==> src/rtl/prog_loader_ctrl.sv <==
// prog_loader_ctrl
//   Boot/run sequencer between a host word stream and the CPU system.
//   Streams instruction words into program memory, waits for host_go, then
//   holds cpu_start high while supervising the run for halt, PC escape or
//   cycle-budget timeout.
//
//   Optional feature macro: LOADER_CHECKSUM_EN
//     When defined, a running XOR of all written words is kept and one extra
//     checksum beat is expected after the host_last beat (state CHECK).
//
// Ports
//   clock, reset       rising-edge clock, synchronous active-low reset
//   host_valid/ready   word handshake; host_data word, host_last final word
//   host_go            start (or restart) execution from LOADED/DONE
//   host_clear         abort/acknowledge, back to IDLE from any state
//   mem_we/addr/wdata  registered program memory write port
//   cpu_start          level, high throughout RUN
//   cpu_halt, cpu_pc   CPU run status
//   load_done, run_done, error, err_code   status
//   word_count         words written in the current load
//   run_cycles         cycles spent in RUN, frozen on exit
module prog_loader_ctrl #(
   parameter int DATA_WIDTH     = 16,
   parameter int ADDR_WIDTH     = 5,
   parameter int MAX_RUN_CYCLES = 1024
) (
   input  logic                  clock,
   input  logic                  reset,
   input  logic                  host_valid,
   output logic                  host_ready,
   input  logic [DATA_WIDTH-1:0] host_data,
   input  logic                  host_last,
   input  logic                  host_go,
   input  logic                  host_clear,
   output logic                  mem_we,
   output logic [ADDR_WIDTH-1:0] mem_addr,
   output logic [DATA_WIDTH-1:0] mem_wdata,
   output logic                  cpu_start,
   input  logic                  cpu_halt,
   input  logic [ADDR_WIDTH-1:0] cpu_pc,
   output logic                  load_done,
   output logic                  run_done,
   output logic                  error,
   output logic [1:0]            err_code,
   output logic [ADDR_WIDTH:0]   word_count,
   output logic [15:0]           run_cycles
);

   typedef enum logic [2:0] {
      S_IDLE, S_LOAD, S_CHECK, S_LOADED, S_RUN, S_DONE, S_ERR
   } state_t;

   localparam logic [1:0]          ERR_NONE     = 2'b00;
   localparam logic [1:0]          ERR_OVERFLOW = 2'b01;
   localparam logic [1:0]          ERR_TIMEOUT  = 2'b10;
   localparam logic [1:0]          ERR_CHECKSUM = 2'b11;
   localparam logic [15:0]         RUN_LIMIT    = 16'(MAX_RUN_CYCLES - 1);
   localparam logic [ADDR_WIDTH:0] WC_ONE       = 1;

   state_t                state_q, state_d;
   logic [1:0]            err_d;
   logic                  accept;
   logic                  wr_fire;
   logic                  at_top;
   logic                  pc_out;
   logic [ADDR_WIDTH-1:0] wr_addr;

`ifdef LOADER_CHECKSUM_EN
   logic [DATA_WIDTH-1:0] sum_q;
   logic [DATA_WIDTH-1:0] sum_next;
`endif

   // Status outputs are plain decodes of the state register, so they only
   // move at clock edges.
   assign host_ready = (state_q == S_IDLE) || (state_q == S_LOAD) || (state_q == S_CHECK);
   assign load_done  = (state_q == S_LOADED);
   assign run_done   = (state_q == S_DONE);
   assign cpu_start  = (state_q == S_RUN);
   assign error      = (state_q == S_ERR);

   assign accept  = host_valid & host_ready;
   // IDLE always starts a fresh load at address 0.
   assign wr_addr = (state_q == S_IDLE) ? '0 : word_count[ADDR_WIDTH-1:0];
   assign at_top  = &wr_addr;
   // A clear in the same cycle wins over the beat, so nothing is written.
   assign wr_fire = accept & ~host_clear & ((state_q == S_IDLE) || (state_q == S_LOAD));
   assign pc_out  = ({1'b0, cpu_pc} >= word_count);

`ifdef LOADER_CHECKSUM_EN
   assign sum_next = (state_q == S_IDLE) ? host_data : (sum_q ^ host_data);
`endif

   always_comb begin
      state_d = state_q;
      err_d   = err_code;
      case (state_q)
         S_IDLE, S_LOAD: begin
            if (accept) begin
               if (host_last) begin
`ifdef LOADER_CHECKSUM_EN
                  state_d = S_CHECK;
`else
                  state_d = S_LOADED;
`endif
               end else if (at_top) begin
                  // Last slot is still written; the stream simply has no room left.
                  state_d = S_ERR;
                  err_d   = ERR_OVERFLOW;
               end else begin
                  state_d = S_LOAD;
               end
            end
         end
         S_CHECK: begin
`ifdef LOADER_CHECKSUM_EN
            if (accept) begin
               if (host_data == sum_q) begin
                  state_d = S_LOADED;
               end else begin
                  state_d = S_ERR;
                  err_d   = ERR_CHECKSUM;
               end
            end
`else
            state_d = S_IDLE;
`endif
         end
         S_LOADED, S_DONE: begin
            if (host_go) state_d = S_RUN;
         end
         S_RUN: begin
            if (cpu_halt || pc_out) begin
               state_d = S_DONE;
            end else if (run_cycles == RUN_LIMIT) begin
               state_d = S_ERR;
               err_d   = ERR_TIMEOUT;
            end
         end
         S_ERR:   state_d = S_ERR;
         default: state_d = S_IDLE;
      endcase
      if (host_clear) begin
         state_d = S_IDLE;
         err_d   = ERR_NONE;
      end
   end

   always_ff @(posedge clock) begin
      if (!reset) begin
         state_q    <= S_IDLE;
         err_code   <= ERR_NONE;
         mem_we     <= 1'b0;
         mem_addr   <= '0;
         mem_wdata  <= '0;
         word_count <= '0;
         run_cycles <= '0;
`ifdef LOADER_CHECKSUM_EN
         sum_q      <= '0;
`endif
      end else begin
         state_q  <= state_d;
         err_code <= err_d;
         mem_we   <= wr_fire;
         if (wr_fire) begin
            mem_addr   <= wr_addr;
            mem_wdata  <= host_data;
            word_count <= {1'b0, wr_addr} + WC_ONE;
`ifdef LOADER_CHECKSUM_EN
            sum_q      <= sum_next;
`endif
         end else if (host_clear) begin
            word_count <= '0;
         end
         // Cleared on entry to RUN, counts every RUN edge including the exit edge.
         if (state_q == S_RUN)
            run_cycles <= run_cycles + 16'd1;
         else if (state_d == S_RUN)
            run_cycles <= '0;
      end
   end

endmodule

==> config.mk <==
export PLATFORM = asap7
export DESIGN_NAME = prog_loader_ctrl
export DESIGN_NICKNAME = d
export VERILOG_FILES = /design/src/rtl/prog_loader_ctrl.sv
export SDC_FILE = /design/constraint.sdc
export NUM_CORES = 1
export LEC_CHECK = 0
export ABC_CLOCK_PERIOD_IN_PS = 521
export BUFFER_PORTS_ARGS = -buffer_cell BUFx2_ASAP7_75t_R
export CORE_UTILIZATION = 45
export CORNER = TC
export DETAILED_ROUTE_END_ITERATION = 12
export GPL_TIMING_DRIVEN = 0
export PLACE_DENSITY = 0.76
export SLEW_MARGIN = 0
export SYNTH_ARGS = -nofsm -noshare
export SYNTH_HDL_FRONTEND = slang
export SYNTH_SLANG_ARGS = --single-unit
==> constraint.sdc <==
# times in ps, capacitances in fF
create_clock -name clock -period 521 [get_ports clock]
set_input_delay 104.2 -clock clock [delete_from_list [all_inputs] [get_ports clock]]
set_output_delay 104.2 -clock clock [all_outputs]
set_load 5 [all_outputs]
Word-level counts from Yosys, hierarchy flattened:

Index checks and enable logic that the tools add are counted.

* register bits: 49
* word-level logic and storage cells: 59

* add/subtract/negate cells: 2
* $lt $le $gt $ge: 1
* eq/ne operators: 13
* multiplexer cells: 19
* bitwise logic cells: 5
* reductions and logical operators: 12

Operators with widths (count)
* $mux W16: 2
* $mux W3: 7
* $add A16 B1 Y16 const B: 1
* $eq A16 B10 Y1 const B: 1
* $eq A3 B3 Y1 const B: 4
* $mux W6: 2
* $pmux W3 S4: 1
* $mux W2: 5
* $ne A2 B2 Y1 const B: 4
* $add A5 B1 Y6 const B: 1
* $eq A3 B2 Y1 const B: 2
* $ge A5 B6 Y1: 1
* $reduce_and A6 Y1: 1
* $reduce_bool A2 Y1: 3
* $reduce_or A2 Y1: 3
* $mux W5: 1
* $reduce_and A5 Y1: 1
* $pmux W2 S2: 1
* $and A1 B1 Y1: 3
* $eq A3 B1 Y1 const B: 1
* $logic_not A3 Y1: 1
* $logic_or A1 B1 Y1: 3
* $ne A2 B1 Y1 const B: 1
* $not A1 Y1: 2

Logic depth before layout (Yosys ltp):

Gate-level depths: netlist of run 1.

* depth in word-level cells: 11
* mapped depth: 8
* depth with buffers taken out: 6

Worst setup path after synthesis of run 1:

OpenSTA, ideal clock, no wires.

* path type: input port to flip-flop
* from: input cpu_pc[2]
* to: register run_cycles[6]
* library setup time: 20.1 ps
* data arrival time: 322.6 ps
* setup slack: 178.3 ps
* stages on the path: 7
* buffers on the path: 1
* path through: OA222x2 > AO222x2 > AO221x1 > OA211x2 > AOI21x1 > BUFx4f > OA211x2

* longest elaborated chain between the ends: 7

RTL lines
* start, declared: line 40 `input logic [ADDR_WIDTH-1:0] cpu_pc,`
* $ge A5 B6 Y1: line 87 `assign pc_out = ({1'b0, cpu_pc} >= word_count);`
* $logic_or A1 B1 Y1: line 132 `if (cpu_halt || pc_out) begin`
* $mux W3: line 132
* $pmux W3 S4: line 96 `case (state_q)`
* $mux W3: line 142 `if (host_clear) begin`
* $eq A3 B3 Y1: line 177 `else if (state_d == S_RUN)`
* $reduce_bool A2 Y1 (no source line)
* end signal, assigned: line 176 `run_cycles <= run_cycles + 16'd1;`
* end, declared: line 46 `output logic [15:0] run_cycles`

No other way between the ends.
A chain may end at the register's enable or synchronous reset.

Worst setup path in the final report of run 1:

* from: register state_q[1]
* to: output cpu_start

* longest elaborated chain between the ends: 1

RTL lines
* start, declared: line 60 `state_t state_q, state_d;`
* start signal, assigned: line 161 `state_q <= state_d;`
* $eq A3 B3 Y1: line 78 `assign cpu_start = (state_q == S_RUN);`
* end, declared: line 38 `output logic cpu_start,`

No other way between the ends.

==> results of run 1 <==
[how the worst min path moves through the flow]
stage	start	endpoint	slack [ps]	cells past startpoint
2_1_floorplan	mem_addr[2]	mem_addr[2]	67	2
3_3_place_gp	mem_addr[2]	mem_addr[2]	68	2
3_5_place_dp	mem_addr[2]	mem_addr[2]	69	2
4_1_cts	mem_addr[2]	mem_addr[2]	68	2
5_1_grt	mem_addr[2]	mem_addr[2]	70	2
6_report	mem_addr[2]	mem_addr[2]	67	2
[synthesized netlist by cell type]
| master | n |
|---|---|
| INVx1 | 54 |
| OR3x2 | 1 |
| NOR2x1 | 14 |
| NAND3x1 | 1 |
| OR4x1 | 6 |
| BUFx2 | 19 |
| OR3x1 | 31 |
| BUFx4f | 3 |
| AO21x2 | 1 |
| NOR3x1 | 1 |
| AO211x2 | 1 |
| AND3x1 | 9 |
| OA222x2 | 1 |
| AO222x2 | 1 |
| OR2x2 | 9 |
| AO221x1 | 2 |
| NAND2x1 | 10 |
| BUFx3 | 3 |
| AOI211x1 | 1 |
| OR5x1 | 5 |
| DFFHQNx1 | 49 |
| AND2x2 | 15 |
| XOR2x2 | 2 |
| OA21x2 | 10 |
| AO32x1 | 1 |
| AND4x1 | 1 |
| AO21x1 | 17 |
| AOI21x1 | 1 |
| OAI21x1 | 14 |
| OA211x2 | 39 |
| XNOR2x2 | 1 |
[state kept, by name, summed over array words and instances (netlist names)]
signal	count
mem_wdata	16
err_code	2
mem_we	1
run_cycles	16
mem_addr	5
state_q	3
word_count	6
[worst register-to-register path, stage delays in order, from the launching register on]
cell	delay, ps
DFFHQNx1	81
OR4x1	53
OR3x1	43
AO21x1	25
OA211x2	44
AOI21x1	29
BUFx4f	34
OA211x2	31
[cells by family after synthesis]
| group | count (synthesis) | share of synthesized area [%] |
|---|---|---|
| xor+xnor | 3 | 1.246 |
| buf+inv | 79 | 11.29 |
| flops | 49 | 37.00 |
| simple gates | 103 | 24.39 |
| compound gates | 89 | 26.09 |
[routing by layer]
layer | share of wire [%] | wire, microns | vias to the layer above | track usage, %
M7 | 0 | 0 | - | 0
M4 | 10 | 82 | 41 | 2.519
M6 | 0 | 0 | 0 | 0
M3 | 47 | 375 | 167 | 15.25
M5 | 5.0 | 40 | 0 | 3.050
M1 | - | - | 1271 | -
M2 | 38 | 307 | 1650 | 18.16
[power by group through the flow]
stage                     logic, mW  clock network [mW]  registers (mW)
after floorplan              0.0240                   0           0.120
after global placement       0.0337                   0           0.121
after detailed placement     0.0340                   0           0.121
after CTS                    0.0341              0.0602           0.116
after global routing         0.0353              0.0632           0.116
final                        0.0339              0.0594           0.115
[layout make-up]
type	count	area share, %
multi-input cells	195	42.48
inverters	54	5.023
plain buffers	25	4.248
clock buffers	8	1.705
flip-flops and latches	49	30.39
repair buffers	77	11.94
well taps	68	4.217
==> impl_metrics.json, run 1 <==
{
  "status": "finished, final reports clean",
  "htreeDepth": 2,
  "maxSlewHeadroom_pct": 81.37,
  "cts_buffer_depth": 2,
  "critical_path_depth": 6,
  "grt_max_degree": 15,
  "slowest_delay_ps": 70,
  "cts-resized-gates": 0,
  "max_freq_mhz": 2381,
  "peakVddDrop_mv": 1.449,
  "root_buffer": "BUFx2",
  "hold_class": "reg2reg",
  "synth_area_leaders": "DFFHQNx1 (37%), OA211x2 (12%), OR3x1 (7.0%), INVx1 (6.1%), OAI21x1 (4.2%)",
  "syn_inst": 323,
  "areaGrowthSynthToFinish_pct": 21.75,
  "tightest_slew_ps": 59.63,
  "multi_input_area_sq_um": 19.97,
  "core.rowCount": 34,
  "powerDensity_nw_per_um2": 4439,
  "power_frac_comb_pct": 16.2,
  "finalCritPeriodShare_pct": 80.61,
  "core_sq_um": 84.77,
  "start_util_pct": 45.56,
  "r2r_cells": 7,
  "dp_hpwl_microns": 631.8,
  "grtUsageTotal_pct": 7.960,
  "layout_common_cells": "BUFx2 (101), INVx1 (54), DFFHQNx1 (49)",
  "dr.pass1.iters": 4,
  "ant_nets": 0,
  "final.setup.worst_slack_ps": 101.0,
  "critPathArrivalTime_ps": 316,
  "num_io_pins": 79,
  "final_common_cell": "BUFx2",
  "synth_cell_types": 31,
  "yosys_warnings": 1,
  "post-route-cell-area_sq_um": 47.02,
  "tns_ps": 0,
  "hold_ws_ps": 66.98,
  "cts_tree": "built",
  "power_frac_seq_pct": 55.3,
  "place.gp.congestion": 0.5325,
  "cts_made_buffers": 5,
  "cpMostUsedCell": "BUFx2",
  "endpoint": "cpu_start",
  "clk_latency_ps": 57,
  "ys_seq_area_share_pct": 37.00,
  "drc": 0,
  "grt_pass1_vias": 2948,
  "syn_area_sq_um": 38.62,
  "dpl_worst_slack_ps": 138.5,
  "endpoint_kind": "primary output",
  "die_h_microns": 11.26,
  "switchingPower_uw": 55.03,
  "p_clk_share_pct": 28.4,
  "synth-seq-cells": 49,
  "slew_violations": 0,
  "setup_violations": 0,
  "postCtsSetupBuffers": 0,
  "crit_chain": "BUFx2, NAND2x1, OR2x2, INVx1, BUFx2, BUFx2",
  "critPathSlowestCell": "DFFHQNx1",
  "vias": 3129,
  "critPathMaxFanout": 10,
  "required_ps": 417,
  "utilization_pct": 55.47,
  "synth_top_cell_area_share_pct": 37.00,
  "die_w_microns": 11.26,
  "wire_per_inst_microns": 1.693,
  "hold_viol_final": 0,
  "p_total_uw": 208.7,
  "synth_nets": 351,
  "dp_cells": 468,
  "grt_setup_unrepaired": "false",
  "netSwitchingFraction_pct": 26.36,
  "final-seq-area_sq_um": 14.29,
  "skew_ps": 7.073,
  "p_int_uw": 153.7,
  "die-area_sq_um": 126.9,
  "clkSlewWorstSetupHoldPaths_ps": 45,
  "dr.first_iter.drc_count": 81,
  "leakage_nw": 45.91,
  "n_antenna_cell": 0,
  "critPathBufInv": 4,
  "syn_avg_cell_area_sq_um": 0.1196,
  "avgViaCountPerCell": 6.574,
  "grt_pass1_wl_mm": 1.323,
  "placed_area_sq_um": 46.22,
  "drv_cap": 0,
  "grt-ovfl-total": 0,
  "cts_hold_buf": 0,
  "worstSetupStartpoint": "state_q[1]",
  "crit_family": "buffers and inverters",
  "finalNonFillerCells": 476,
  "start_kind": "flip-flop",
  "worstReg2RegStart": "word_count[3]",
  "synth_top_area_cell": "DFFHQNx1",
  "num-fill-cells": 489,
  "r2r-end": "run_cycles[6]",
  "port_buffers": 77,
  "critPathKind": "reg2out",
  "nets": 435,
  "drive_above_1_share_pct": 46.81,
  "clock-sinks": 49,
  "period_needed_ps": 420.0,
  "wl_microns": 806,
  "reg2reg_slack_ps": 169
}
(Power assumes the default switching activity.)
==> inputs of run 2 (changes only) <==
- ABC_AREA: not set -> 1
- ABC_CLOCK_PERIOD_IN_PS: 521 -> 390
- PLACE_DENSITY: 0.76 -> 0.75
- clock period: 521 -> 390 ps (I/O delays scaled with it)
==> run 2 against run 1 <==
  * Setup slack worse by 81 ps
  * Power is 42% higher
  * Synthesized area is 2.2% higher
  * Routed wire length is 3.8% lower
  * Clock power is 57% higher
  * Combinational power is 40% higher
  * Global-route usage is 0.47 points lower
  * Sequential share of layout area is 0.74 points lower
  * Critical path type is now reg2reg
  * Largest cell class unchanged
==> impl_metrics.json, run 2 <==
{
  "clk_latency_ps": 59,
  "critPathSlowestCell": "DFFHQNx2",
  "grt_max_degree": 17,
  "grt-ovfl-total": 0,
  "whs_path_depth": 2,
  "synth_area_leaders": "DFFHQNx1 (36%), OA21x2 (11%), NAND2x1 (7.8%), AOI21x1 (7.7%), INVx1 (7.1%)",
  "synth_top_cell_area_share_pct": 36.22,
  "crit_family": "simple AND/OR/NAND/NOR gates",
  "wl_microns": 775,
  "synth_nets": 368,
  "status": "finished, final reports clean",
  "place.gp.congestion": 0.5291,
  "skew_ps": 6.355,
  "ant_nets": 0,
  "max_freq_mhz": 2702,
  "cts_hold_buf": 0,
  "power_frac_comb_pct": 16.0,
  "grt_setup_unrepaired": "false",
  "dr.pass1.iters": 3,
  "synth_cell_types": 26,
  "leakage_nw": 46.36,
  "layout_common_cells": "BUFx2 (93), INVx1 (64), DFFHQNx1 (47)",
  "p_int_uw": 214.5,
  "maxSlewHeadroom_pct": 74.73,
  "cts_tree": "built",
  "endpoint_kind": "flip-flop",
  "switchingPower_uw": 81.35,
  "critPathKind": "reg2reg",
  "critPathArrivalTime_ps": 412,
  "required_ps": 432,
  "core.rowCount": 34,
  "worstHoldStart": "host_data[5]",
  "clkSlewWorstSetupHoldPaths_ps": 49,
  "dp_hpwl_microns": 614.2,
  "syn_area_sq_um": 39.45,
  "powerDensity_nw_per_um2": 6128,
  "reg2reg_slack_ps": 20,
  "start_util_pct": 46.27,
  "final_common_cell": "BUFx2",
  "hold_viol_final": 0,
  "r2r-end": "run_cycles[5]",
  "hold_class": "in2reg",
  "yosys-top-cells-count": "INVx1 (64), DFFHQNx1 (49), OA21x2 (44)",
  "core_sq_um": 85.26,
  "async_reset_ff_share_pct": 0,
  "critPathBufInv": 2,
  "worstReg2RegStart": "state_q[2]",
  "top_regs": "mem_wdata (16), run_cycles (16), word_count (6)",
  "finalCritPeriodShare_pct": 94.88,
  "wl_m2_microns": 299,
  "port_buffers": 77,
  "grt_pass1_vias": 2859,
  "vias": 2990,
  "grt_pass1_wl_mm": 1.243,
  "start_kind": "flip-flop",
  "ys_seq_area_share_pct": 36.22,
  "slowest_delay_ps": 74,
  "setup_violations": 0,
  "hold_end": "mem_wdata[5]",
  "peakVddDrop_mv": 1.857,
  "yosysMostFrequentCell": "INVx1",
  "avgViaCountPerCell": 6.040,
  "die_w_microns": 11.36,
  "netSwitchingFraction_pct": 27.49,
  "r2r_cells": 12,
  "drive_above_1_share_pct": 41.22,
  "n_antenna_cell": 0,
  "wl_m3_microns": 365,
  "areaGrowthSynthToFinish_pct": 22.40,
  "tns_ps": 0,
  "yosys_warnings": 1,
  "route.m4.wl_microns": 68,
  "drv_cap": 0,
  "syn_inst": 340,
  "drc": 0,
  "ys.flop_type": "DFFHQNx1",
  "utilization_pct": 56.63,
  "die-area_sq_um": 129.1,
  "synth_top_area_cell": "DFFHQNx1",
  "num-fill-cells": 517,
  "synth-seq-cells": 49,
  "num_io_pins": 79,
  "root_buffer": "BUFx2",
  "slew_violations": 0,
  "dr.first_iter.drc_count": 25,
  "die_h_microns": 11.36,
  "crit_chain": "BUFx6f, NAND2x2, OAI21x1, NOR2x2, NAND3x2, AO21x1, NAND2x1, NOR2x1, AOI21x1, BUFx6f, NAND2x1, AOI21x1",
  "tightest_slew_ps": 80.85,
  "critPathMaxFanout": 10,
  "nets": 454,
  "period_needed_ps": 370.0,
  "p_clk_share_pct": 31.6,
  "power_frac_seq_pct": 52.4,
  "syn_avg_cell_area_sq_um": 0.1160,
  "cts_made_buffers": 5,
  "cts_buffer_depth": 2,
  "htreeDepth": 2,
  "clock-sinks": 49,
  "grtUsageTotal_pct": 7.493,
  "wire_per_inst_microns": 1.566
}
## run 2: cell types whose count changed after synthesis, sizes merged, moves of 3 or more
| cell | before | now |
|---|---|---|
| NOR2 | 14 | 24 |
| OR5 | 5 | 0 |
| OR2 | 9 | 2 |
| OR4 | 6 | 0 |
| OA211 | 39 | 1 |
| INV | 54 | 72 |
| AOI21 | 1 | 26 |
| NAND2 | 10 | 37 |
| OR3 | 32 | 7 |
| OA21 | 10 | 44 |
| BUF | 25 | 12 |
| AND2 | 15 | 12 |
## run 2: layout make-up
cell class                      count  area [sq um]  area share, %
Clock buffer                        6        0.8019          1.661
Multi-Input combinational cell    207         20.95          43.39
Sequential cell                    49         14.32          29.65
Clock inverter                      2        0.1750         0.3623
Buffer                             12        0.9477          1.963
Inverter                           72         3.266          6.763
Tap cell                           68         1.983          4.106
Timing Repair Buffer               79         5.847          12.11
## run 2: stage by stage
stage	setup WS [ps]	power, mW	cell area, sq um	instances	hold WS (ps)
2_1_floorplan	57.38	0.1960	39.45	340	51.39
3_3_place_gp	28.72	0.2093	47.05	485	52.77
3_5_place_dp	27.27	0.2096	47.05	485	53.03
4_1_cts	5.569	0.2979	48.03	493	30.27
5_1_grt	7.085	0.3027	48.29	495	27.62
6_report	19.95	0.2959	48.29	495	32.50
## run 2: repair_timing
action                                  CTS  global route
setup buffers                             0             2
resized for setup                         0             2
endpoints found under the setup margin    0             2
## run 2: cells by family after synthesis
kind of cell               after synthesis  synth area share (%)
and+or+nand+nor                         97                 23.21
DFF                                     49                 36.22
AOI/OAI and AO/OA                      107                 28.75
xor gates and xnor gates                 2                0.8130
buffers and inverters                   84                 10.68
adders and majority gates                1                0.3326
## run 2: worst max-delay path by stage
stage	start	to	slack (ps)	cells after the start
final	state_q[2]	run_cycles[5]	20	12
after global placement	state_q[0]	run_cycles[6]	29	11
after global routing	state_q[2]	run_cycles[6]	7	12
after detailed placement	state_q[0]	run_cycles[7]	27	11
after CTS	state_q[2]	cpu_start	6	5
after floorplan	state_q[0]	run_cycles[4]	57	11
## run 2: metal layers
metal  vias up  GRT usage (%)  part of all wire (%)
M2        1543          15.93                    39
M7           -              0                     0
M4          53          2.970                   8.8
M3         149          14.87                    47
M5           0          2.848                   5.4
M6           0              0                     0
M1        1245              -                     -
## run 2: power by group through the flow
| stage | registers (mW) | clock network (mW) | logic, mW |
|---|---|---|---|
| floorplan | 0.162 | 0 | 0.0342 |
| global placement | 0.162 | 0 | 0.0472 |
| detailed placement | 0.162 | 0 | 0.0475 |
| CTS | 0.155 | 0.0951 | 0.0477 |
| global route | 0.156 | 0.0978 | 0.0495 |
| finish | 0.155 | 0.0934 | 0.0473 |
==> inputs of run 3 (changes only) <==
- CORE_ASPECT_RATIO: not set -> 1.2
==> run 3 against run 2 <==
  * Hold slack worse by 4.8 ps
  * Sequential share of layout area up 0.059 points
  * Final area decreased by 0.30%
  * Largest power group unchanged
  * Routed wire length down 0.65%
  * Largest cell class unchanged
  * Count of clock-buffer cells in the layout shrank 1
  * Register-to-register slack is essentially flat
  * Via count shrank 1.6%
  * Cell count grew 1.2%
==> impl_metrics.json, run 3 (same netlist as run 2, synthesis figures left out) <==
{
  "status": "finished, final reports clean",
  "grt_pass1_wl_mm": 1.269,
  "r2r_cells": 12,
  "p_total_uw": 279.3,
  "grtUsageTotal_pct": 7.495,
  "wl_m3_microns": 384,
  "finalCritPeriodShare_pct": 95.68,
  "critPathArrivalTime_ps": 295,
  "reg2reg_slack_ps": 20,
  "start_util_pct": 46.58,
  "powerDensity_nw_per_um2": 5801,
  "cts_tree": "built",
  "vias": 2943,
  "core.rowCount": 37,
  "max_freq_mhz": 2680,
  "drc": 0,
  "leakage_nw": 45.66,
  "wl_microns": 770,
  "clock-sinks": 49,
  "r2r-end": "run_cycles[5]",
  "worstReg2RegStart": "state_q[2]",
  "maxSlewHeadroom_pct": 76.66,
  "endpoint_kind": "primary output",
  "grt_setup_unrepaired": "false",
  "tns_ps": 0,
  "die-area_sq_um": 129.3,
  "dpl_worst_slack_ps": 30.16,
  "slew_violations": 0,
  "grt-ovfl-total": 0,
  "hold_viol_final": 0,
  "hold_end": "mem_wdata[1]",
  "cpMostUsedCell": "BUFx2",
  "critPathMaxFanout": 10,
  "required_ps": 312,
  "clkSlewWorstSetupHoldPaths_ps": 55,
  "peakVddDrop_mv": 1.657,
  "num_io_pins": 79,
  "avgViaCountPerCell": 5.874,
  "skew_ps": 7.833,
  "port_buffers": 77,
  "wl_m2_microns": 283,
  "n_antenna_cell": 0,
  "slowest_delay_ps": 77,
  "grt_max_degree": 19,
  "htreeDepth": 2,
  "drv_cap": 0,
  "cts_buffer_depth": 2,
  "critPathKind": "reg2out",
  "root_buffer": "BUFx2",
  "dr.pass1.iters": 3,
  "dr.first_iter.drc_count": 47,
  "top_regs": "mem_wdata (16), run_cycles (16), word_count (6)",
  "drive_above_1_share_pct": 40.98,
  "worstHoldStart": "host_data[1]",
  "place.gp.congestion": 0.5559,
  "core_sq_um": 84.70,
  "final_common_cell": "BUFx2",
  "hold_class": "in2reg",
  "ant_nets": 0,
  "cts_hold_buf": 0,
  "utilization_pct": 56.84,
  "die_h_microns": 12.26,
  "clk_latency_ps": 62,
  "critPathSlowestCell": "DFFHQNx2",
  "setup_violations": 0,
  "areaGrowthSynthToFinish_pct": 22.03,
  "start_kind": "flip-flop",
  "whs_path_depth": 2,
  "period_needed_ps": 373.1,
  "crit_chain": "INVx2, AND3x1, BUFx2, BUFx2, BUFx2",
  "cts_made_buffers": 5,
  "route.m4.wl_microns": 63,
  "wire_per_inst_microns": 1.537,
  "die_w_microns": 10.55,
  "tightest_slew_ps": 74.69,
  "dp_hpwl_microns": 618.9,
  "nets": 454,
  "layout_common_cells": "BUFx2 (93), INVx1 (64), DFFHQNx1 (48)",
  "final.setup.worst_slack_ps": 16.86,
  "grt_pass1_vias": 3012
}
[run 3: changes by cell type in the layout (fill, tap and decap cells not counted), sizes merged]
cell	delta
INV	+1
BUF	-1
[run 3: worst max-delay path: cells and delay by family, from the launching register on]
family	cells	cell delay, ps
buffers and inverters	4	128
flip-flops	1	77
AND/OR/NAND/NOR	1	27
[run 3: final cells by class]
cell class	count	area, sq um
plain buffers	12	0.9477
clock buffers	5	0.3645
clock inverters	3	0.3645
fillers	485	36.55
inverters	72	3.266
multi-input cells	207	20.95
flip-flops and latches	49	14.30
well taps	74	2.158
repair buffers	79	5.788
[run 3: repair_timing]
action	in CTS	in global routing
endpoints found under the setup margin	0	1
resized for setup	0	1
setup buffers	0	2
[run 3: power by group]
part	leakage (nW)	switching, mW	total [mW]	internal [mW]
Clock	0.827	0.0571	0.0766	0.0195
Sequential	10.9	0.00200	0.155	0.153
Combinational	33.9	0.0274	0.0474	0.0200
Total	45.7	0.0865	0.279	0.193
[run 3: metal layers]
layer	share of wire (%)	up-vias	GRT usage, %
M6	0	0	0
M3	50	131	15.91
M5	5.1	0	3.034
M1	-	1245	-
M4	8.2	46	2.775
M7	0	-	0
M2	37	1521	14.74
[run 3: worst max-delay path by stage]
stage / startpoint / endpoint / slack (ps)
6_report: state_q[2] / cpu_start / 17
4_1_cts: state_q[2] / cpu_start / 5
5_1_grt: state_q[0] / run_cycles[9] / 2
3_3_place_gp: state_q[0] / run_cycles[4] / 33
3_5_place_dp: state_q[0] / run_cycles[6] / 30
2_1_floorplan: state_q[0] / run_cycles[4] / 57
[run 3: through the flow]
stage / instances / cell area, sq um / hold WS (ps)
6_report: 501 / 48.14 / 27.66
4_1_cts: 499 / 47.95 / 25.86
2_1_floorplan: 340 / 39.45 / 51.39
5_1_grt: 501 / 48.14 / 20.69
3_3_place_gp: 491 / 47.22 / 52.99
3_5_place_dp: 491 / 47.22 / 53.40
